The PDK used here is IHP SG13G2 with a modified .lib file: the timing, capacitance and power values were changed, while the .lef, .gds and wire RC files are unchanged. All results below are for the modified .lib, and differ from what the original PDK gives.

==> src/rtl/seq_sr32_if.sv <==
// rtl/seq_sr32_if.sv - start/done handshake bundle between the control FSM and seq_sr32
interface seq_sr32_if #(
  parameter int WIDTH = 32
);
  logic             start;
  logic             arith;
  logic [WIDTH-1:0] a;
  logic [WIDTH-1:0] b;
  logic [WIDTH-1:0] out;
  logic             done;
  logic             busy;

  modport master (
    output start, arith, a, b,
    input  out, done, busy
  );

  modport slave (
    input  start, arith, a, b,
    output out, done, busy
  );
endinterface

==> src/rtl/seq_sr32.sv <==
// rtl/seq_sr32.sv - multi-cycle 32-bit logical/arithmetic right shifter, one log stage per clock
// Optional SEQ_SR32_EARLY_EXIT_EN: finish as soon as no higher shift-amount bits remain.
module seq_sr32 #(
  parameter int WIDTH   = 32,
  parameter int SHAMT_W = 5
) (
  input  logic       clk,
  input  logic       rst,
  seq_sr32_if.slave  bus
);

  typedef enum logic [1:0] {IDLE, SHIFT, DONE} state_t;

  state_t             state, state_nx;
  logic [WIDTH-1:0]   acc, acc_nx;
  logic [WIDTH-1:0]   out_r, out_nx;
  logic [SHAMT_W-1:0] amt, amt_nx;
  logic [2:0]         k, k_nx;
  logic               fill, fill_nx;
  logic               ovf;
  logic               a_fill;
  logic               last;
  logic [WIDTH-1:0]   stage;
  logic signed [WIDTH:0] ext;
  logic signed [WIDTH:0] ext_sh;
`ifdef SEQ_SR32_EARLY_EXIT_EN
  logic [SHAMT_W-1:0] hi_mask;
`endif

  always_ff @(posedge clk) begin
    if (rst) begin
      state <= IDLE;
      acc   <= '0;
      amt   <= '0;
      k     <= '0;
      fill  <= 1'b0;
      out_r <= '0;
    end else begin
      state <= state_nx;
      acc   <= acc_nx;
      amt   <= amt_nx;
      k     <= k_nx;
      fill  <= fill_nx;
      out_r <= out_nx;
    end
  end

  // Prepending the fill bit lets one arithmetic shift supply the vacated upper bits.
  always_comb begin
    ext    = {fill, acc};
    ext_sh = ext >>> (32'd1 << k);
    stage  = amt[k] ? ext_sh[WIDTH-1:0] : acc;
  end

  always_comb begin
    ovf    = |bus.b[WIDTH-1:SHAMT_W];
    a_fill = bus.arith & bus.a[WIDTH-1];
`ifdef SEQ_SR32_EARLY_EXIT_EN
    hi_mask = {{(SHAMT_W-1){1'b1}}, 1'b0} << k;
    last    = (k == 3'(SHAMT_W-1)) || ((amt & hi_mask) == '0);
`else
    last    = (k == 3'(SHAMT_W-1));
`endif
  end

  always_comb begin
    state_nx = state;
    acc_nx   = acc;
    amt_nx   = amt;
    k_nx     = k;
    fill_nx  = fill;
    out_nx   = out_r;
    case (state)
      IDLE: begin
        if (bus.start) begin
          fill_nx  = a_fill;
          k_nx     = '0;
          state_nx = SHIFT;
          // Overflowed amounts shift everything out: preload the fill pattern, no stages active.
          if (ovf) begin
            acc_nx = {WIDTH{a_fill}};
            amt_nx = '0;
          end else begin
            acc_nx = bus.a;
            amt_nx = bus.b[SHAMT_W-1:0];
          end
        end
      end
      SHIFT: begin
        acc_nx = stage;
        if (last) begin
          state_nx = DONE;
          out_nx   = stage;
        end else begin
          k_nx = k + 3'd1;
        end
      end
      DONE:    state_nx = IDLE;
      default: state_nx = IDLE;
    endcase
  end

  assign bus.out  = out_r;
  assign bus.done = (state == DONE);
  assign bus.busy = (state != IDLE);

endmodule
==> src/flat_wrapper.sv <==
// flat-port wrapper written by rule: the top's interface ports become plain ports
module seq_sr32_flat 
#(
  parameter int WIDTH   = 32,
  parameter int SHAMT_W = 5
)
  (clk, rst, bus_start, bus_arith, bus_a, bus_b, bus_out, bus_done, bus_busy);
  seq_sr32_if #(.WIDTH(WIDTH)) bus_i ();
  input  logic clk;
  input  logic rst;
  input wire logic [$bits(bus_i.start)-1:0] bus_start;
  input wire logic [$bits(bus_i.arith)-1:0] bus_arith;
  input wire logic [$bits(bus_i.a)-1:0] bus_a;
  input wire logic [$bits(bus_i.b)-1:0] bus_b;
  output wire logic [$bits(bus_i.out)-1:0] bus_out;
  output wire logic [$bits(bus_i.done)-1:0] bus_done;
  output wire logic [$bits(bus_i.busy)-1:0] bus_busy;
  assign bus_i.start = bus_start;
  assign bus_i.arith = bus_arith;
  assign bus_i.a = bus_a;
  assign bus_i.b = bus_b;
  assign bus_out = bus_i.out;
  assign bus_done = bus_i.done;
  assign bus_busy = bus_i.busy;
  seq_sr32 #(.WIDTH(WIDTH), .SHAMT_W(SHAMT_W)) u_core (.clk(clk), .rst(rst), .bus(bus_i));
endmodule
==> config.mk <==
export PLATFORM = ihp-sg13g2
export DESIGN_NAME = seq_sr32_flat
export DESIGN_NICKNAME = d
export VERILOG_FILES = /design/src/rtl/seq_sr32_if.sv /design/src/rtl/seq_sr32.sv /design/src/flat_wrapper.sv
export SDC_FILE = /design/constraint.sdc
export NUM_CORES = 1
export LEC_CHECK = 0
export ABC_CLOCK_PERIOD_IN_PS = 5800
export BUFFER_PORTS_ARGS = -buffer_cell sg13g2_buf_2
export CAP_MARGIN = 5
export CORE_MARGIN = 22
export CORE_UTILIZATION = 50
export DETAILED_ROUTE_END_ITERATION = 8
export LIB_FILES = /design/modified/sg13g2_stdcell_typ_1p20V_25C.lib
export MAX_ROUTING_LAYER = Metal4
export PLACE_DENSITY = 0.78
export SLEW_MARGIN = 20
export SYNTH_ARGS = -nofsm -noshare
export SYNTH_HDL_FRONTEND = slang
export SYNTH_SLANG_ARGS = --single-unit
==> constraint.sdc <==
create_clock -name clk -period 5.8 [get_ports clk]
set_input_delay 0.29 -clock clk [delete_from_list [all_inputs] [get_ports clk]]
set_output_delay 0.29 -clock clk [all_outputs]
set_load 0.05 [all_outputs]
==> ihp-sg13g2_excerpts/config.mk <==
# From ihp-sg13g2/config.mk (excerpt)
# The design's config.mk overrides what is set with ?=.
export DONT_USE_CELLS += \
sg13g2_lgcp_1 \
sg13g2_sighold \
sg13g2_slgcp_1 \
sg13g2_dfrbp_2
export MIN_ROUTING_LAYER    ?= Metal2
export MAX_ROUTING_LAYER    ?= Metal5
==> ihp-sg13g2_excerpts/tech.lef <==
# From ihp-sg13g2/lef/sg13g2_tech.lef (excerpt)
LAYER Metal2
  TYPE ROUTING ;
  DIRECTION VERTICAL ;
  PITCH 0.48 ;
  WIDTH 0.20 ;
END Metal2
LAYER Metal3
  TYPE ROUTING ;
  DIRECTION HORIZONTAL ;
  PITCH 0.42 ;
  WIDTH 0.20 ;
END Metal3
LAYER Metal4
  TYPE ROUTING ;
  DIRECTION VERTICAL ;
  PITCH 0.48 ;
  WIDTH 0.20 ;
END Metal4
LAYER Metal5
  TYPE ROUTING ;
  DIRECTION HORIZONTAL ;
  PITCH 0.42 ;
  WIDTH 0.20 ;
END Metal5
# From ihp-sg13g2/lef/sg13g2_stdcell.lef (excerpt)
SITE CoreSite
  CLASS CORE ;
  SIZE 0.48 BY 3.78 ;
END CoreSite
==> ihp-sg13g2_excerpts/setRC.tcl <==
# From ihp-sg13g2/setRC.tcl (excerpt)
# kohm/um and pF/um, for estimates until the routed wires are extracted.
set_layer_rc -layer Metal2 -resistance 2.53519E-03 -capacitance 1.69121E-04
set_layer_rc -layer Metal3 -resistance 1.54329E-03 -capacitance 1.82832E-04
set_layer_rc -layer Metal4 -resistance 6.31424E-04 -capacitance 1.66454E-04
set_layer_rc -layer Metal5 -resistance 6.84051E-04 -capacitance 8.57431E-05
set_wire_rc -signal -resistance 2.07259E-03 -capacitance 1.73072E-04
set_wire_rc -clock -resistance 2.48603E-03 -capacitance 1.44812E-04
==> ihp-sg13g2_excerpts/modified/cells.lib <==
/* Modified .lib (not the original IHP SG13G2 values) */
/* An excerpt, not the whole library; the values are the modified ones that the flow read. It holds,
   for a selection of cell families, the type with the most total area after synthesis of run 1.
   Some cells of the worst setup path after layout of run 1 are included. Some of that path's arcs
   have their delay table, with only the index points near the path's slews and loads. Where several
   tables fit an arc's edges, the slowest sets its delay; tables that set no delay on this path are
   left out. The other tables are samples, cut to their first index points. Everything else is left
   out. */
/* /design/modified/sg13g2_stdcell_typ_1p20V_25C.lib (modified) */
library (sg13g2_stdcell_typ_1p20V_25C) {
  delay_model : table_lookup;
  capacitive_load_unit (1,pf);
  leakage_power_unit : "1pW";
  time_unit : "1ns";
  voltage_unit : "1V";
  nom_voltage : 1.2;
  power_lut_template (POWER_7x7ds1) {
    variable_1 : input_transition_time;
    variable_2 : total_output_net_capacitance;
  }
  lu_table_template (TIMING_DELAY_7x7ds1) {
    variable_1 : input_net_transition;
    variable_2 : total_output_net_capacitance;
  }
  power_lut_template (passive_POWER_7x1ds1) {
    variable_1 : input_transition_time;
  }
  cell (sg13g2_a21oi_1) {
    area : 9.072;
    cell_leakage_power : 82.4234;
    pin (Y) {
      direction : "output";
      function : "!((A1*A2)+B1)";
      max_capacitance : 0.3;
      internal_power () {
        related_pin : "B1";
        rise_power (POWER_7x7ds1) {
          index_1 ("0.0186, 0.0966, 0.174");
          index_2 ("0.001, 0.0234");
          values ( \
            "0.00216068, 0.00259179", \
            "0.00210341, 0.00235201", \
            "0.00225179, 0.00227825" \
          );
        }
      }
    }
    pin (A1) {
      direction : "input";
      capacitance : 0.00210974;
    }
    pin (A2) {
      direction : "input";
      capacitance : 0.00213464;
    }
    pin (B1) {
      direction : "input";
      capacitance : 0.0020148;
    }
  }
  cell (sg13g2_a221oi_1) {
    area : 14.5152;
    pin (Y) {
      direction : "output";
      function : "!((A1*A2)+(B1*B2)+C1)";
      max_capacitance : 0.3;
      timing () {
        related_pin : "C1";
        timing_sense : negative_unate;
        timing_type : combinational;
        when : "(!A1 * !A2 * B1 * !B2)";
        cell_rise (TIMING_DELAY_7x7ds1) {
          index_1 ("0.0186, 0.0966");
          index_2 ("0.001, 0.0234");
          values ( \
            "0.0723941, 0.271183", \
            "0.106188, 0.309614" \
          );
        }
      }
    }
    pin (A1) {
      direction : "input";
      capacitance : 0.00207658;
    }
    pin (A2) {
      direction : "input";
      capacitance : 0.00210173;
    }
    pin (B1) {
      direction : "input";
      capacitance : 0.00204717;
    }
    pin (B2) {
      direction : "input";
      capacitance : 0.00211441;
    }
    pin (C1) {
      direction : "input";
      capacitance : 0.00199913;
    }
  }
  cell (sg13g2_a22oi_1) {
    area : 10.8486;
    pin (Y) {
      direction : "output";
      function : "!((A1*A2)+(B1*B2))";
      max_capacitance : 0.3;
      timing () {
        related_pin : "A2";
        timing_sense : negative_unate;
        timing_type : combinational;
        when : "(A1 * B1)";
        cell_rise (TIMING_DELAY_7x7ds1) {
          index_1 ("0.0186, 0.0966");
          index_2 ("0.001, 0.0234");
          values ( \
            "0.0730558, 0.228682", \
            "0.10881, 0.268882" \
          );
        }
      }
    }
    pin (A1) {
      direction : "input";
      capacitance : 0.00217253;
    }
    pin (A2) {
      direction : "input";
      capacitance : 0.00216698;
    }
    pin (B1) {
      direction : "input";
      capacitance : 0.00212651;
    }
    pin (B2) {
      direction : "input";
      capacitance : 0.00211077;
    }
  }
  cell (sg13g2_and2_1) {
    area : 9.072;
    cell_leakage_power : 53.6679;
    pin (X) {
      direction : "output";
      function : "(A*B)";
      max_capacitance : 0.3;
      timing () {
        related_pin : "A";
        timing_sense : positive_unate;
        timing_type : combinational;
        cell_rise (TIMING_DELAY_7x7ds1) {
          index_1 ("0.0186, 0.0966");
          index_2 ("0.001, 0.0234");
          values ( \
            "0.110717, 0.225587", \
            "0.164474, 0.280969" \
          );
        }
      }
    }
    pin (A) {
      direction : "input";
      capacitance : 0.00200862;
    }
    pin (B) {
      direction : "input";
      capacitance : 0.00200353;
    }
  }
  cell (sg13g2_buf_1) {
    area : 7.2576;
    cell_leakage_power : 87.1504;
    pin (X) {
      direction : "output";
      function : "A";
      max_capacitance : 0.3;
      timing () {
        related_pin : "A";
        timing_sense : positive_unate;
        timing_type : combinational;
        cell_rise (TIMING_DELAY_7x7ds1) {
          index_1 ("0.0186, 0.0966, 0.174, 0.3294");
          index_2 ("0.001, 0.0234, 0.039, 0.0648, 0.108");
          values ( \
            "0.0765394, 0.177585, 0.244692, 0.355461, 0.540492", \
            "0.12778, 0.229811, 0.297027, 0.407623, 0.592937", \
            "0.159834, 0.263, 0.330088, 0.44087, 0.625936", \
            "0.204678, 0.312164, 0.379126, 0.489407, 0.674257" \
          );
        }
      }
    }
    pin (A) {
      direction : "input";
      capacitance : 0.00210495;
    }
  }
  cell (sg13g2_dfrbpq_1) {
    area : 48.9888;
    cell_leakage_power : 250.153;
    pin (Q) {
      direction : "output";
      function : "IQ";
      max_capacitance : 0.3;
      timing () {
        related_pin : "CLK";
        timing_sense : non_unate;
        timing_type : rising_edge;
        cell_rise (TIMING_DELAY_7x7ds1) {
          index_1 ("0.0186, 0.0966");
          index_2 ("0.001, 0.0234, 0.039");
          values ( \
            "0.190701, 0.270298, 0.323144", \
            "0.236537, 0.316836, 0.369823" \
          );
        }
      }
    }
    pin (CLK) {
      direction : "input";
      capacitance : 0.00199417;
      internal_power () {
        rise_power (passive_POWER_7x1ds1) {
          index_1 ("0.0186, 0.0966, 0.174");
          values ( \
            "0.0121515, 0.0117266, 0.0117556" \
          );
        }
      }
    }
    pin (D) {
      direction : "input";
      capacitance : 0.00102213;
    }
    pin (RESET_B) {
      direction : "input";
      capacitance : 0.0036624;
    }
    ff (IQ,IQN) {
      clear : "RESET_B'";
      clocked_on : "CLK";
      next_state : "D";
    }
  }
  cell (sg13g2_inv_1) {
    area : 5.4432;
    cell_leakage_power : 31.5016;
    pin (Y) {
      direction : "output";
      function : "!(A)";
      max_capacitance : 0.3;
      timing () {
        related_pin : "A";
        timing_sense : negative_unate;
        timing_type : combinational;
        cell_rise (TIMING_DELAY_7x7ds1) {
          index_1 ("0.0186, 0.0966, 0.174");
          index_2 ("0.001, 0.0234, 0.039");
          values ( \
            "0.0217986, 0.0899907, 0.135825", \
            "0.0422234, 0.135022, 0.182683", \
            "0.0524269, 0.170692, 0.223911" \
          );
        }
      }
    }
    pin (A) {
      direction : "input";
      capacitance : 0.00217926;
    }
  }
  cell (sg13g2_mux4_1) {
    area : 38.1024;
    cell_leakage_power : 199.939;
    pin (X) {
      direction : "output";
      function : "(A0*(!S0*!S1))+(A1*(S0*!S1))+(A2*(!S0*S1))+(A3*(S0*S1))";
      max_capacitance : 0.3;
      timing () {
        related_pin : "S0";
        timing_sense : negative_unate;
        timing_type : combinational;
        when : "(A2 * !A3 * S1)";
        cell_fall (TIMING_DELAY_7x7ds1) {
          index_1 ("0.0966, 0.174, 0.3294, 0.6408");
          index_2 ("0.001, 0.0234");
          values ( \
            "0.255527, 0.343602", \
            "0.283057, 0.371036", \
            "0.323564, 0.411335", \
            "0.384082, 0.472145" \
          );
        }
      }
    }
    pin (A0) {
      direction : "input";
      capacitance : 0.00222592;
    }
    pin (A1) {
      direction : "input";
      capacitance : 0.00220779;
    }
    pin (A2) {
      direction : "input";
      capacitance : 0.00222484;
    }
    pin (A3) {
      direction : "input";
      capacitance : 0.00227425;
    }
    pin (S0) {
      direction : "input";
      capacitance : 0.00659902;
    }
    pin (S1) {
      direction : "input";
      capacitance : 0.00401444;
    }
  }
  cell (sg13g2_nand2_1) {
    area : 7.2576;
    cell_leakage_power : 38.1854;
    pin (Y) {
      direction : "output";
      function : "!(A*B)";
      max_capacitance : 0.3;
      timing () {
        related_pin : "A";
        timing_sense : negative_unate;
        timing_type : combinational;
        cell_rise (TIMING_DELAY_7x7ds1) {
          index_1 ("0.0186, 0.0966");
          index_2 ("0.001, 0.0234");
          values ( \
            "0.0358944, 0.137239", \
            "0.0690548, 0.204631" \
          );
        }
      }
    }
    pin (A) {
      direction : "input";
      capacitance : 0.00242418;
    }
    pin (B) {
      direction : "input";
      capacitance : 0.00250162;
    }
  }
  cell (sg13g2_nor2_1) {
    area : 7.2576;
    cell_leakage_power : 36.4863;
    pin (Y) {
      direction : "output";
      function : "!(A+B)";
      max_capacitance : 0.3;
      timing () {
        related_pin : "A";
        timing_sense : negative_unate;
        timing_type : combinational;
        cell_rise (TIMING_DELAY_7x7ds1) {
          index_1 ("0.0186, 0.0966");
          index_2 ("0.001, 0.0234");
          values ( \
            "0.0599855, 0.247271", \
            "0.0938232, 0.291777" \
          );
        }
      }
    }
    pin (A) {
      direction : "input";
      capacitance : 0.00218929;
    }
    pin (B) {
      direction : "input";
      capacitance : 0.00210172;
    }
  }
  cell (sg13g2_o21ai_1) {
    area : 9.072;
    cell_leakage_power : 68.3856;
    pin (Y) {
      direction : "output";
      function : "!((A1+A2)*B1)";
      max_capacitance : 0.3;
      timing () {
        related_pin : "A1";
        timing_sense : negative_unate;
        timing_type : combinational;
        cell_rise (TIMING_DELAY_7x7ds1) {
          index_1 ("0.0186, 0.0966");
          index_2 ("0.001, 0.0234, 0.039");
          values ( \
            "0.0728572, 0.243753, 0.360773", \
            "0.10393, 0.279075, 0.396402" \
          );
        }
      }
      internal_power () {
        related_pin : "B1";
        rise_power (POWER_7x7ds1) {
          index_1 ("0.0186, 0.0966, 0.174");
          index_2 ("0.001, 0.0234, 0.039");
          values ( \
            "0.00222672, 0.00290197, 0.00289195", \
            "0.00202507, 0.00259164, 0.00264287", \
            "0.00222003, 0.00240144, 0.00258072" \
          );
        }
      }
    }
    pin (A1) {
      direction : "input";
      capacitance : 0.00330412;
    }
    pin (A2) {
      direction : "input";
      capacitance : 0.00327379;
    }
    pin (B1) {
      direction : "input";
      capacitance : 0.00314544;
    }
  }
  cell (sg13g2_or2_1) {
    area : 9.072;
    cell_leakage_power : 55.1496;
    pin (X) {
      direction : "output";
      function : "(A+B)";
      max_capacitance : 0.3;
      timing () {
        related_pin : "A";
        timing_sense : positive_unate;
        timing_type : combinational;
        cell_rise (TIMING_DELAY_7x7ds1) {
          index_1 ("0.0186, 0.0966, 0.174");
          index_2 ("0.001, 0.0234");
          values ( \
            "0.0614397, 0.133352", \
            "0.101948, 0.174431", \
            "0.128072, 0.201502" \
          );
        }
      }
    }
    pin (A) {
      direction : "input";
      capacitance : 0.00190094;
    }
    pin (B) {
      direction : "input";
      capacitance : 0.00176878;
    }
  }
  cell (sg13g2_tiehi) {
    area : 7.2576;
    cell_leakage_power : 36.5816;
    pin (L_HI) {
      direction : "output";
      function : "1";
    }
  }
}
(results with the modified .lib)
[Word level (Yosys, flattened, before mapping)]
Index checks and enable logic that the tools add are counted.
W data, S select, Z words.
Word-level totals
  register bits: 75
  output and inout bits: 34
  logic and storage cells: 39
Operators by class
  add/sub/neg operators: 1
  magnitude comparators: 1
  equality and inequality tests: 6
  shift operators: 2
  muxes and demuxes: 13
  bitwise gates (word level): 1
  reductions and logical operators: 9
Operators by type and width (count)
  $mux W32: 3
  $pmux W32 S2: 1
  $sshr A33 B32 Y32: 1
  $shl A1 B3 Y32 const A: 1
  $reduce_or A27 Y1: 1
  $reduce_and A2 Y1: 4
  $mux W3: 2
  $pmux W3 S2: 1
  $mux W5: 1
  $lt A3 B4 Y1 const B: 1
  $mux W2: 2
  $ne A2 B2 Y1 const B: 2
  $pmux W2 S2: 1
  $reduce_bool A2 Y1: 2
  $add A3 B1 Y3 const B: 1
  $bmux W1 S3: 1
  $eq A3 B3 Y1 const B: 1
  $reduce_and A3 Y1: 1
  $eq A2 B1 Y1 const B: 1
  $eq A2 B2 Y1 const B: 1
  $logic_not A2 Y1: 1
  $ne A2 B1 Y1 const B: 1
  $and A1 B1 Y1: 1
  $mux W1: 1

[Longest topological paths before layout]
Gate-level depths: netlist of run 1.
  depth in word-level cells: 4
  mapped depth: 11

[Worst setup path after synthesis of run 1]
OpenSTA, ideal clock, no wires.
  kind: register -> register
  start point: register u_core.k[0]
  end point: register u_core.acc[1]
  arrival time: 1.696 ns
  data required time: 5.654 ns
  setup slack: 3.957 ns
  cell stages (with the launch flop): 12
  path buffers: 5
  path through: dfrbpq_1 > buf_8 > nor2b_2 > buf_8 > a22oi_1 > buf_8 > and2_2 > buf_8 > buf_8 > a221oi_1 > o21ai_1 > a21o_1
Between the ends
  word-level cells in the longest chain between the ends: 4
  elaborated cells on any way between the ends: 6
  those cells by class: shift: 2; mux: 4
RTL lines
  from (decl): RTL line seq_sr32.sv:18  | logic [2:0] k, k_nx;
  from (signal assigned): RTL line seq_sr32.sv:42  | k <= k_nx;
  $shl A1 B3 Y32 or $bmux W1 S3 (tied branches): RTL line seq_sr32.sv:51, seq_sr32.sv:52
  $sshr A33 B32 Y32 or $mux W1 (tied branches): RTL line seq_sr32.sv:51, seq_sr32.sv:52
  $mux W32 (*): RTL line seq_sr32.sv:52  | stage = amt[k] ? ext_sh[WIDTH-1:0] : acc;
  $pmux W32 S2 (*): RTL line seq_sr32.sv:73  | case (state)
  to (signal assigned): RTL line seq_sr32.sv:40  | acc <= acc_nx;
  to (decl): RTL line seq_sr32.sv:15  | logic [WIDTH-1:0] acc, acc_nx;
Mark *: on every way between the ends. The rest lies on a longest branch, timed or not. The select of a mux whose other input is x is not followed.
A chain may end at the register's enable or synchronous reset.

[Final worst setup path of run 1]
  start point: register u_core.k[0]
  end point: register u_core.acc[5]
The elaborated chain is that of the path after synthesis.

[The excerpt's cells in the synthesized netlist of run 1]
Instances and area
  dfrbpq_1: count 75, total area 3674.2 um^2
  a21oi_1: count 80, total area 725.8 um^2
  o21ai_1: count 79, total area 716.7 um^2
  mux4_1: count 14, total area 533.4 um^2
  nand2_1: count 66, total area 479.0 um^2
  a221oi_1: count 29, total area 420.9 um^2
  nor2_1: count 54, total area 391.9 um^2
  buf_1: count 50, total area 362.9 um^2
  a22oi_1: count 27, total area 292.9 um^2
  and2_1: count 25, total area 226.8 um^2
  or2_1: count 14, total area 127.0 um^2
  inv_1: count 11, total area 59.9 um^2
  tiehi: count 1, total area 7.3 um^2
  other types (24): count 214, total area 2643.6 um^2
  all cells: count 739, total area 10662.2 um^2

[Slew, load and delay along the final worst setup path of run 1]
Extracted parasitics: loads include the wires, and delays are computed at the effective capacitance, not at the whole load.
Launch
  kind: register -> register
  launch clock arrival: 0.4648 ns
Arc by arc
  dfrbpq_1: arc CLK to Q, edges rise to rise, wire delay to the input 0.0000 ns, input slew 0.0475 ns, load 0.0122 pF, arc delay 0.2474 ns
  buf_1: arc A to X, edges rise to rise, wire delay to the input 0.0001 ns, input slew 0.0712 ns, load 0.0260 pF, arc delay 0.2237 ns
  buf_1: arc A to X, edges rise to rise, wire delay to the input 0.0002 ns, input slew 0.1724 ns, load 0.0180 pF, arc delay 0.2374 ns
  buf_1: arc A to X, edges rise to rise, wire delay to the input 0.0001 ns, input slew 0.1278 ns, load 0.0318 pF, arc delay 0.2788 ns
  buf_1: arc A to X, edges rise to rise, wire delay to the input 0.0004 ns, input slew 0.2087 ns, load 0.0293 pF, arc delay 0.2992 ns
  buf_1: arc A to X, edges rise to rise, wire delay to the input 0.0002 ns, input slew 0.1941 ns, load 0.0501 pF, arc delay 0.3834 ns
  buf_1: arc A to X, edges rise to rise, wire delay to the input 0.0010 ns, input slew 0.3222 ns, load 0.0434 pF, arc delay 0.3956 ns
  mux4_1: arc S0 to X, edges rise to fall, wire delay to the input 0.0002 ns, input slew 0.2813 ns, load 0.0074 pF, arc delay 0.3362 ns
  a22oi_1: arc A2 to Y, edges fall to rise, wire delay to the input 0.0001 ns, input slew 0.0593 ns, load 0.0039 pF, arc delay 0.1121 ns
  a21oi_1: arc B1 to Y, edges rise to fall, wire delay to the input 0.0000 ns, input slew 0.0893 ns, load 0.0035 pF, arc delay 0.0598 ns
  a221oi_1: arc C1 to Y, edges fall to rise, wire delay to the input 0.0000 ns, input slew 0.0923 ns, load 0.0197 pF, arc delay 0.2740 ns
  a221oi_1: arc A2 to Y, edges rise to fall, wire delay to the input 0.0003 ns, input slew 0.3601 ns, load 0.0031 pF, arc delay 0.1971 ns
  a21o_1: arc B1 to X, edges fall to fall, wire delay to the input 0.0000 ns, input slew 0.1314 ns, load 0.0022 pF, arc delay 0.1627 ns
End of the path
  arrival time: 3.6750 ns
  data required time: 6.1296 ns
  setup slack: 2.4546 ns

(results with the modified .lib)
==> key figures, run 1 <==
Route
  – Detailed Routing Iterations Pass 1: 5
  – WL final: 28600 µm
  – Residual DRC count: 0
  – Routed len/inst: 31.0 µm
  – Vias per std cell: 6.66
  – Post-DRT Antenna Nets: 0
  – Via count: 6156
  – 1st-iter DRT viols: 540

Worst setup path
  – Cells along the critical path: buf_1, buf_1, buf_1, buf_1, buf_1, buf_1, mux4_1, a22oi_1, a21oi_1, a221oi_1, a221oi_1, a21o_1
  – R2r endpoint: u_core.acc[5]
  – Reg2reg start: u_core.k[0]
  – Crit path launch: u_core.k[0]
  – Startpoint Class: register
  – Worst EP arrival: 3.68 ns
  – CP Max Fanout: 8
  – WS Path Type: register to register
  – Top cell by count, worst path: buf_1
  – Critical Path RT: 6.13 ns
  – Max incr delay on CP: 0.40 ns
  – Reg2Reg Setup Slack: 2.45 ns
  – CP Capture Type: register
  – FF-to-FF path depth: 12
  – Buf/Inv on CP: 6
  – Top delay family on crit path: buffers and inverters
  – Critical path's slowest cell: buf_1

Power and ir drop
  – Max VDD drop: 0.00240 V
  – Reg power frac: 50.0%
  – Switching power: 0.274 mW
  – Power Density: 131 nW/µm²
  – Switching share of total power: 16.6%
  – Clock power share: 37.3%
  – Combinational fraction of design power: 12.7%
  – Internal Pwr Total: 1.37 mW
  – Leak pwr: 365 nW

Floorplan
  – Total core area: 21000 µm²
  – Tap Count: 0
  – DIE WIDTH: 190 µm
  – Starting Density: 50.9%
  – I/O Pins: 102
  – Row cnt: 38
  – Die area: 36100 µm²
  – Die Span Y: 190 µm

Timing
  – PnR worst setup slack: 2.45 ns
  – Max-fanout violation count: 1
  – Fin crit share: 57.7%
  – Final setup viols: 0
  – Final Hold Vio Count: 0
  – Min Tclk post-route: 3.35 ns
  – WHS: 0.0335 ns
  – Final Max Tran Viols: 0
  – Clk_skew: 0.0214 ns
  – RSZ-0062 raised after global routing: no
  – Fmax: 299 MHz
  – Slew HR: 72.0%
  – Worst slew pin tran: 0.703 ns
  – TNS Setup: 0 ns

Min path
  – Endpoint, Worst Hold: u_core.amt[4]
  – Class of the worst hold path: input port to register
  – Worst hold start: rst
  – Min-Delay Path Depth: 2

Clock network
  – Clk Latency, worst-skew pair: 0.49 ns
  – Setup Buffers After CTS: 0
  – Maximum buffer depth of the clock tree: 2
  – Cts repair resizes: 0
  – Num CTS Buffers: 17
  – Htree depth: 4
  – Clk slew on worst S/H paths: 0.05 ns
  – CTS tree: built
  – Hold Buf Count CTS: 0
  – Num Clock Sinks: 75
  – Clk Tree Root Cell: buf_8

Run status
  – Status: finished with violations
  – Failing checks: max-fanout violations

Finish
  – Final #Nets: 990
  – Share of cells above drive strength 1: 14.4%
  – Area grow syn2layout: 17.5%
  – N_diodes: 0

Yosys
  – Post-synth top cells: a21oi_1 (80), o21ai_1 (79), dfrbpq_1 (75)
  – Synth unique cells: 37
  – Synth Cell Area: 10700 µm²
  – Synth Instances: 739
  – Count leader, synth: a21oi_1
  – Top cells by area, synth: dfrbpq_1 (34%), a21oi_1 (6.8%), o21ai_1 (6.7%)
  – Area leader, netlist: dfrbpq_1
  – Synth top area share: 34.5%
  – Yosys warnings: 1
  – Top FF cell, synth: dfrbpq_1
  – Yosys reg bits: 75
  – Syn avg cell area: 14.4 µm²
  – Sequential area share after synthesis: 34.5%

Job
  – Max Cap Viol: 0

Global routing
  – Overall routing resource usage: 14.8%
  – Grt total ovfl: 0
  – Largest net degree at the start of global routing: 17
  – First-pass GRT wire length: 43500 µm
  – Vias in the first global route: 6040
  – Antenna violations before repair: 0

Placed design
  – IO buf count: 101
  – Detailed Place HPWL: 22800 µm
  – GP Congestion: 0.765
  – Dpl ws: 2.59 ns
state kept, by name, indices dropped and copies added (netlist names):
signal          flops
u_core.acc         32
u_core.bus.out     32
u_core.amt          5
u_core.k            3
u_core.state        2
u_core.fill         1
worst max path at each step:
stage,to,depth (start not counted)
floorplan,u_core.acc[1],11
global placement,u_core.acc[5],12
detailed placement,u_core.acc[5],12
CTS,u_core.acc[5],12
global route,u_core.acc[5],12
finish,u_core.acc[5],12
cell type report:
| cell class | count | area, µm² |
|---|---|---|
| flip-flops and latches | 75 | 3670 |
| fillers | 1183 | 8430 |
| inverters | 11 | 59.9 |
| tie cells | 75 | 544 |
| clock buffers | 22 | 786 |
| multi-input cells | 560 | 5960 |
| repair buffers | 182 | 1500 |
cells in the final DEF, fill, tap and decap left out:
master,synthesis,layout
mux2_1,27,27
nor2b_2,1,1
o21ai_1,79,79
and4_1,2,2
nor3_2,3,3
nor2_1,54,54
buf_2,26,101
nand2_2,3,3
nand2b_1,21,21
nor2b_1,12,12
a21oi_2,3,3
nor2_2,3,3
dfrbpq_1,75,75
buf_8,11,1
nand2_1,66,66
and2_1,25,25
and2_2,1,1
nand2b_2,1,1
or2_1,14,14
and3_1,4,4
nand4_1,5,5
or4_1,2,2
mux4_1,14,14
nand3b_1,3,3
a221oi_1,29,29
buf_1,50,86
a21oi_1,80,80
a21o_1,27,27
nor3_1,14,14
or3_1,3,3
buf_16,1,16
a22oi_1,27,27
nand3_1,29,29
nor4_1,8,8
inv_1,11,11
tiehi,1,75
stage by stage:
stage	utilization [%]	std cells	cell area (µm²)	power, mW
2_1_floorplan	-	813	11200	0.978
3_3_place_gp	56.0	903	11700	1.03
3_5_place_dp	56.0	903	11700	1.04
4_1_cts	59.8	925	12500	1.65
5_1_grt	59.8	925	12500	1.70
6_report	59.8	925	12500	1.65
routing by layer:
metal   routed length (µm)  up-vias  share of wire [%]  GRT usage [%]
Metal1                   -     3003                  -              -
Metal2               13400     2810                 47           25.6
Metal3               13200      343                 46           17.2
Metal4                2060        0                7.2          0.772
Metal5                   0        -                  0              -
cells by family (layout without fill, tap and decap cells):
logic type	count (synthesis)	in the layout	synth area share (%)
flops	75	75	34.5
buf+inv	103	215	9.58
other cells	1	75	0.0681
mux	41	41	9.60
simple gates	274	274	22.4
compound gates	245	245	23.8
worst reg2reg max path: stages (launching register included):
cell and delay, ns:
dfrbpq_1 0.25, buf_1 0.22, buf_1 0.24, buf_1 0.28
buf_1 0.30, buf_1 0.38, buf_1 0.40, mux4_1 0.34
a22oi_1 0.11, a21oi_1 0.06, a221oi_1 0.27, a221oi_1 0.20
a21o_1 0.16
power by group through the flow:
stage                     registers (mW)  clock network, mW  logic [mW]
after floorplan                    0.813                  0       0.166
after global placement             0.833                  0       0.200
after detailed placement           0.833                  0       0.202
after CTS                          0.822              0.623       0.203
after global routing               0.824              0.648       0.224
final                              0.824              0.614       0.209
Note: power is estimated with default switching activity, not from simulation.
==> run 2: changes to the inputs <==
--- a/config.mk
+++ b/config.mk
@@ -5,7 +5,7 @@
 export SDC_FILE = /design/constraint.sdc
 export NUM_CORES = 1
 export LEC_CHECK = 0
-export ABC_CLOCK_PERIOD_IN_PS = 5800
+export ABC_CLOCK_PERIOD_IN_PS = 3100
 export BUFFER_PORTS_ARGS = -buffer_cell sg13g2_buf_2
 export CAP_MARGIN = 5
 export CORE_MARGIN = 22
==> constraint.sdc (replaced) <==
create_clock -name clk -period 3.1 [get_ports clk]
set_input_delay 0.155 -clock clk [delete_from_list [all_inputs] [get_ports clk]]
set_output_delay 0.155 -clock clk [all_outputs]
set_load 0.05 [all_outputs]
(results with the modified .lib)
==> run 2 against run 1 <==
Net effect:
- the flow still finishes with violations (max-fanout violations)
- count of clock-buffer cells in the layout did not move
- register-to-register slack got worse by 2.0 ns
- setup slack got worse by 2.0 ns
- critical endpoint is now u_core.bus.out[15]
- power rose by 88%
- wire length rose by 1.8%
- combinational power rose by 91%
- sequential cell count did not move
- cell count rose by 1.9%
- critical path depth fell by 5
- clock power rose by 87%
- sequential power rose by 87%
- fmax rose by 28%
==> key figures, run 2 (same netlist as run 1, synthesis figures left out) <==
Floorplan
  – Starting Density: 50.9%
  – Die area: 36100 µm²
  – Tap Count: 0
  – Die Span Y: 190 µm
  – Total core area: 21000 µm²
  – DIE WIDTH: 190 µm
  – I/O Pins: 102
  – Row cnt: 38

Clock network
  – Clk slew on worst S/H paths: 0.05 ns
  – Hold Buf Count CTS: 8
  – CTS tree: built
  – Maximum buffer depth of the clock tree: 2
  – Num CTS Buffers: 17
  – Num Clock Sinks: 75
  – Setup Buffers After CTS: 0
  – Cts repair resizes: 0
  – Htree depth: 4
  – Clk Latency, worst-skew pair: 0.47 ns
  – Clk Tree Root Cell: buf_8

Worst setup path
  – Cells along the critical path: buf_1, nand2b_2, nor3_1, buf_8, buf_1, o21ai_1, a21oi_1
  – Buf/Inv on CP: 3
  – Number of cells on the critical path: 7
  – Critical Path RT: 3.42 ns
  – Top delay family on crit path: simple AND/OR/NAND/NOR gates
  – Startpoint Class: register
  – WS Path Type: register to register
  – FF-to-FF path depth: 7
  – CP Capture Type: register
  – Reg2Reg Setup Slack: 0.48 ns
  – Max incr delay on CP: 0.74 ns
  – CP Max Fanout: 8
  – Critical path's slowest cell: nor3_1
  – Top cell by count, worst path: buf_1
  – Worst EP arrival: 2.94 ns

Timing
  – Worst slew pin tran: 0.819 ns
  – Final setup viols: 0
  – Min Tclk post-route: 2.62 ns
  – Clk_skew: 0.00454 ns
  – Final Hold Vio Count: 0
  – Fmax: 381 MHz
  – WHS: 0.0422 ns
  – Max-fanout violation count: 1
  – Fin crit share: 84.6%
  – TNS Setup: 0 ns
  – Slew HR: 67.3%
  – Final Max Tran Viols: 0
  – RSZ-0062 raised after global routing: no

Finish
  – Share of cells above drive strength 1: 14.8%
  – Area grow syn2layout: 19.7%
  – Most common cell after layout, fill and taps aside: buf_2
  – Non-filler cells, final: 943
  – Final #Nets: 1008
  – N_diodes: 0
  – Most frequent cells in the layout: buf_2 (107), buf_1 (89), a21oi_1 (80)

Route
  – Routed len/inst: 30.9 µm
  – Post-DRT Antenna Nets: 0
  – Residual DRC count: 0
  – Via count: 6237
  – WL final: 29200 µm
  – Detailed Routing Iterations Pass 1: 5
  – Vias per std cell: 6.61
  – 1st-iter DRT viols: 616

Run status
  – Failing checks: max-fanout violations
  – Status: finished with violations

Global routing
  – Largest net degree at the start of global routing: 17
  – Antenna violations before repair: 0
  – Vias in the first global route: 6076
  – Overall routing resource usage: 15.0%
  – Grt total ovfl: 0
  – First-pass GRT wire length: 43900 µm

Min path
  – Class of the worst hold path: input port to register
  – Min-Delay Path Depth: 4

Power and ir drop
  – Max VDD drop: 0.00673 V
  – Power Density: 242 nW/µm²
  – Leak pwr: 364 nW

Placed design
  – Detailed Place HPWL: 23000 µm
  – IO buf count: 101
  – Placed insts: 913
  – GP Congestion: 0.814

Job
  – Max Cap Viol: 0
[run 2: cell count changes in the layout (fill, tap and decap cells not counted), sizes merged]
cell,delta
buf,+10
dlygate4sd3,+8
[run 2: worst reg2reg max path: stages (launching register included)]
cell	delay (ns)
dfrbpq_1	0.32
buf_1	0.31
nand2b_2	0.28
nor3_1	0.74
buf_8	0.36
buf_1	0.26
o21ai_1	0.11
a21oi_1	0.09
[run 2: metrics by stage]
| step | cell area, µm² | util (%) | setup WS [ns] | power [mW] |
|---|---|---|---|---|
| final | 12800 | 60.9 | 0.476 | 3.09 |
| after global routing | 12800 | 60.9 | 0.363 | 3.18 |
| after CTS | 12800 | 60.9 | 0.607 | 3.10 |
| after detailed placement | 11800 | 56.5 | 0.600 | 1.94 |
| after global placement | 11800 | 56.5 | 0.635 | 1.94 |
| after floorplan | 11200 | - | 1.26 | 1.83 |
[run 2: path summary, 6_finish.rpt]
check | startpoint | end
min | bus_a[5] | u_core.acc[5]
max reg2reg | u_core.k[2] | u_core.bus.out[15]
max | u_core.k[2] | u_core.bus.out[15]
min reg2reg | u_core.bus.out[29] | u_core.bus.out[29]
[run 2: layer usage]
layer   wire (µm)  GRT usage [%]  up-vias
Metal2      13400           26.7     2822
Metal3      13400           17.1      374
Metal4       2340          0.747        0
Metal1          -              -     3041
Metal5          0              -        -
[run 2: power by group]
part / switching, mW / internal, mW / total [mW]
logic: 0.176 / 0.224 / 0.400
registers: 0.0522 / 1.49 / 1.54
clock network: 0.292 / 0.859 / 1.15
total: 0.520 / 2.57 / 3.09
[run 2: area by class of cell]
type                       instances  area [µm²]
clock buffer                      22         786
fill                            1134        8200
inverter                          11        59.9
multi-input combinational        560        5960
sequential                        75        3670
tie                               75         544
timing repair buffer             200        1730
==> run 3: changes to the inputs <==
--- a/config.mk
+++ b/config.mk
@@ -5,7 +5,7 @@
 export SDC_FILE = /design/constraint.sdc
 export NUM_CORES = 1
 export LEC_CHECK = 0
-export ABC_CLOCK_PERIOD_IN_PS = 3100
+export ABC_CLOCK_PERIOD_IN_PS = 2150
 export BUFFER_PORTS_ARGS = -buffer_cell sg13g2_buf_2
 export CAP_MARGIN = 5
 export CORE_MARGIN = 22
@@ -13,7 +13,7 @@
 export DETAILED_ROUTE_END_ITERATION = 8
 export LIB_FILES = /design/modified/sg13g2_stdcell_typ_1p20V_25C.lib
 export MAX_ROUTING_LAYER = Metal4
-export PLACE_DENSITY = 0.78
+export PLACE_DENSITY = 0.81
 export SLEW_MARGIN = 20
 export SYNTH_ARGS = -nofsm -noshare
 export SYNTH_HDL_FRONTEND = slang
==> constraint.sdc (replaced) <==
create_clock -name clk -period 2.15 [get_ports clk]
set_input_delay 0.1075 -clock clk [delete_from_list [all_inputs] [get_ports clk]]
set_output_delay 0.1075 -clock clk [all_outputs]
set_load 0.05 [all_outputs]
(results with the modified .lib)
==> run 3 against run 2 <==
Net effect:
- the run ends with max-fanout violations, negative setup slack unresolved
- power increased by 46%
- largest power group unchanged
- via count increased by 6.4%
- die area unchanged
- sequential share of layout area decreased by 1.8 points
- clock skew increased by 0.0047 ns
==> key figures, run 3 (same netlist as run 1, synthesis figures left out) <==
Floorplan
  – I/O Pins: 102
  – Starting Density: 50.9%
  – Tap Count: 0
  – Die area: 36100 µm²
  – DIE WIDTH: 190 µm
  – Row cnt: 38
  – Die Span Y: 190 µm
  – Total core area: 21000 µm²

Worst setup path
  – FF-to-FF path depth: 8
  – CP Max Fanout: 8
  – Critical path's slowest cell: a221oi_1
  – R2r endpoint: u_core.acc[30]
  – Critical Path RT: 2.48 ns
  – Reg2reg start: u_core.k[2]
  – Max incr delay on CP: 0.38 ns
  – Top cell by count, worst path: buf_1
  – WS Path Type: register to register
  – Crit path to: u_core.acc[30]
  – Top delay family on crit path: compound AO/OA/AOI/OAI gates
  – Crit path launch: u_core.k[2]
  – Worst EP arrival: 2.49 ns
  – Reg2Reg Setup Slack: -0.007 ns
  – CP Capture Type: register
  – Number of cells on the critical path: 8
  – Buf/Inv on CP: 2
  – Startpoint Class: register
  – Cells along the critical path: nor2_2, a22oi_1, buf_1, buf_1, a221oi_1, nand2_1, o21ai_1, a21o_1

Timing
  – Clk_skew: 0.00928 ns
  – Final Max Tran Viols: 0
  – WHS: 0.0164 ns
  – Slew HR: 81.8%
  – Min Tclk post-route: 2.16 ns
  – Final Hold Vio Count: 0
  – Fin crit share: 100%
  – Worst slew pin tran: 0.457 ns
  – Fmax: 464 MHz
  – Max-fanout violation count: 1
  – PnR worst setup slack: -0.00672 ns
  – Final setup viols: 2

Route
  – WL final: 30400 µm
  – Residual DRC count: 0
  – Vias per std cell: 6.58
  – Metal2 WL: 13900 µm
  – WL Metal4: 2870 µm
  – Detailed Routing Iterations Pass 1: 5
  – Metal3 WL: 13600 µm
  – Routed len/inst: 30.1 µm
  – Post-DRT Antenna Nets: 0
  – 1st-iter DRT viols: 760
  – Via count: 6637

Clock network
  – Clk Tree Root Cell: buf_8
  – Maximum buffer depth of the clock tree: 2
  – Htree depth: 4
  – Clk Latency, worst-skew pair: 0.48 ns
  – Num CTS Buffers: 17
  – Num Clock Sinks: 75
  – Clk slew on worst S/H paths: 0.05 ns
  – CTS tree: built

Finish
  – Final instance area: 13600 µm²
  – Non-filler cells, final: 1009
  – N_diodes: 0
  – Most frequent cells in the layout: buf_2 (119), buf_1 (113), a21oi_1 (80)
  – Area grow syn2layout: 27.5%
  – Final #Nets: 1074
  – Share of cells above drive strength 1: 16.3%
  – Most common cell after layout, fill and taps aside: buf_2
  – Fillers: 1062
  – Final Core Density: 64.8%

Placed design
  – Placed insts: 959
  – Placed cell area: 12300 µm²
  – IO buf count: 101
  – GP Congestion: 0.765
  – Detailed Place HPWL: 23700 µm

Power and ir drop
  – Power Density: 333 nW/µm²
  – Final Power: 4.53 mW
  – Combinational fraction of design power: 14.0%
  – Switching power: 0.772 mW
  – Switching share of total power: 17.1%
  – Internal Pwr Total: 3.75 mW
  – Leak pwr: 348 nW
  – Reg power frac: 49.2%
  – Max VDD drop: 0.0105 V
  – Clock power share: 36.8%

Min path
  – Min-Delay Path Depth: 4
  – Class of the worst hold path: input port to register

Global routing
  – Antenna violations before repair: 0
  – Metal2 Use GR: 27.6%
  – Largest net degree at the start of global routing: 17
  – GRT Max-Usage Layer: Metal2
  – Grt Metal3 use: 17.7%
  – Overall routing resource usage: 15.6%
  – Vias in the first global route: 6475
  – Grt total ovfl: 0
  – Metal4 Use GR: 0.822%
  – First-pass GRT wire length: 45800 µm

Run status
  – Status: finished with violations
  – Failing checks: max-fanout violations, negative setup slack

Job
  – Max Cap Viol: 0
==> run 3: cell count changes in the layout (fill, tap and decap cells not counted), sizes merged <==
cell,change
buf,+48
dlygate4sd3,+18
==> run 3: what timing repair did <==
action | 4_1_cts | 5_1_grt
setup endpoints to repair | 0 | 17
hold endpoints to repair | 26 | 0
gates resized for setup | 0 | 11
hold buffers | 26 | 0
setup buffers | 0 | 2
==> run 3: worst min-delay path by stage <==
stage	startpoint	to	slack (ns)
after detailed placement	bus_b[2]	u_core.amt[2]	0.36
after global placement	u_core.bus.out[28]	u_core.bus.out[28]	0.37
after floorplan	bus_a[3]	u_core.acc[3]	0.25
after CTS	bus_a[31]	u_core.acc[31]	0.003
after global routing	bus_a[31]	u_core.acc[31]	0.003
final	bus_a[31]	u_core.acc[31]	0.02
==> run 3: stage by stage <==
stage	setup slack, ns	setup TNS, ns
after CTS	0.0992	0
after global routing	-0.0316	-0.0316
after floorplan	0.307	0
after global placement	0.139	0
after detailed placement	0.0779	0
final	-0.00672	-0.0125
==> run 3: tightest hold or removal path, delay by kind of cell <==
family | cells | cell delay (ns)
AO/OA/AOI/OAI | 2 | 0.13
buffers and inverters | 1 | 0.10
multiplexers | 1 | 0.10
==> run 3: cell type report <==
type	count	area [µm²]	area share [%]
Tie cell	75	544	4.00
Inverter	11	59.9	0.441
Clock buffer	22	786	5.78
Sequential cell	75	3670	27.0
Multi-Input combinational cell	560	5960	43.9
Timing Repair Buffer	266	2570	18.9
==> run 3: power by group through the flow <==
stage | combinational, mW | sequential (mW) | clock (mW)
floorplan | 0.447 | 2.19 | 0
global placement | 0.567 | 2.25 | 0
detailed placement | 0.577 | 2.25 | 0
CTS | 0.611 | 2.22 | 1.68
global route | 0.677 | 2.23 | 1.75
finish | 0.633 | 2.23 | 1.66
==> run 3: per-layer routing <==
layer / vias to the layer above / part of all wire [%]
Metal4: 0 / 9.4
Metal1: 3171 / -
Metal5: - / 0
Metal3: 458 / 45
Metal2: 3008 / 46
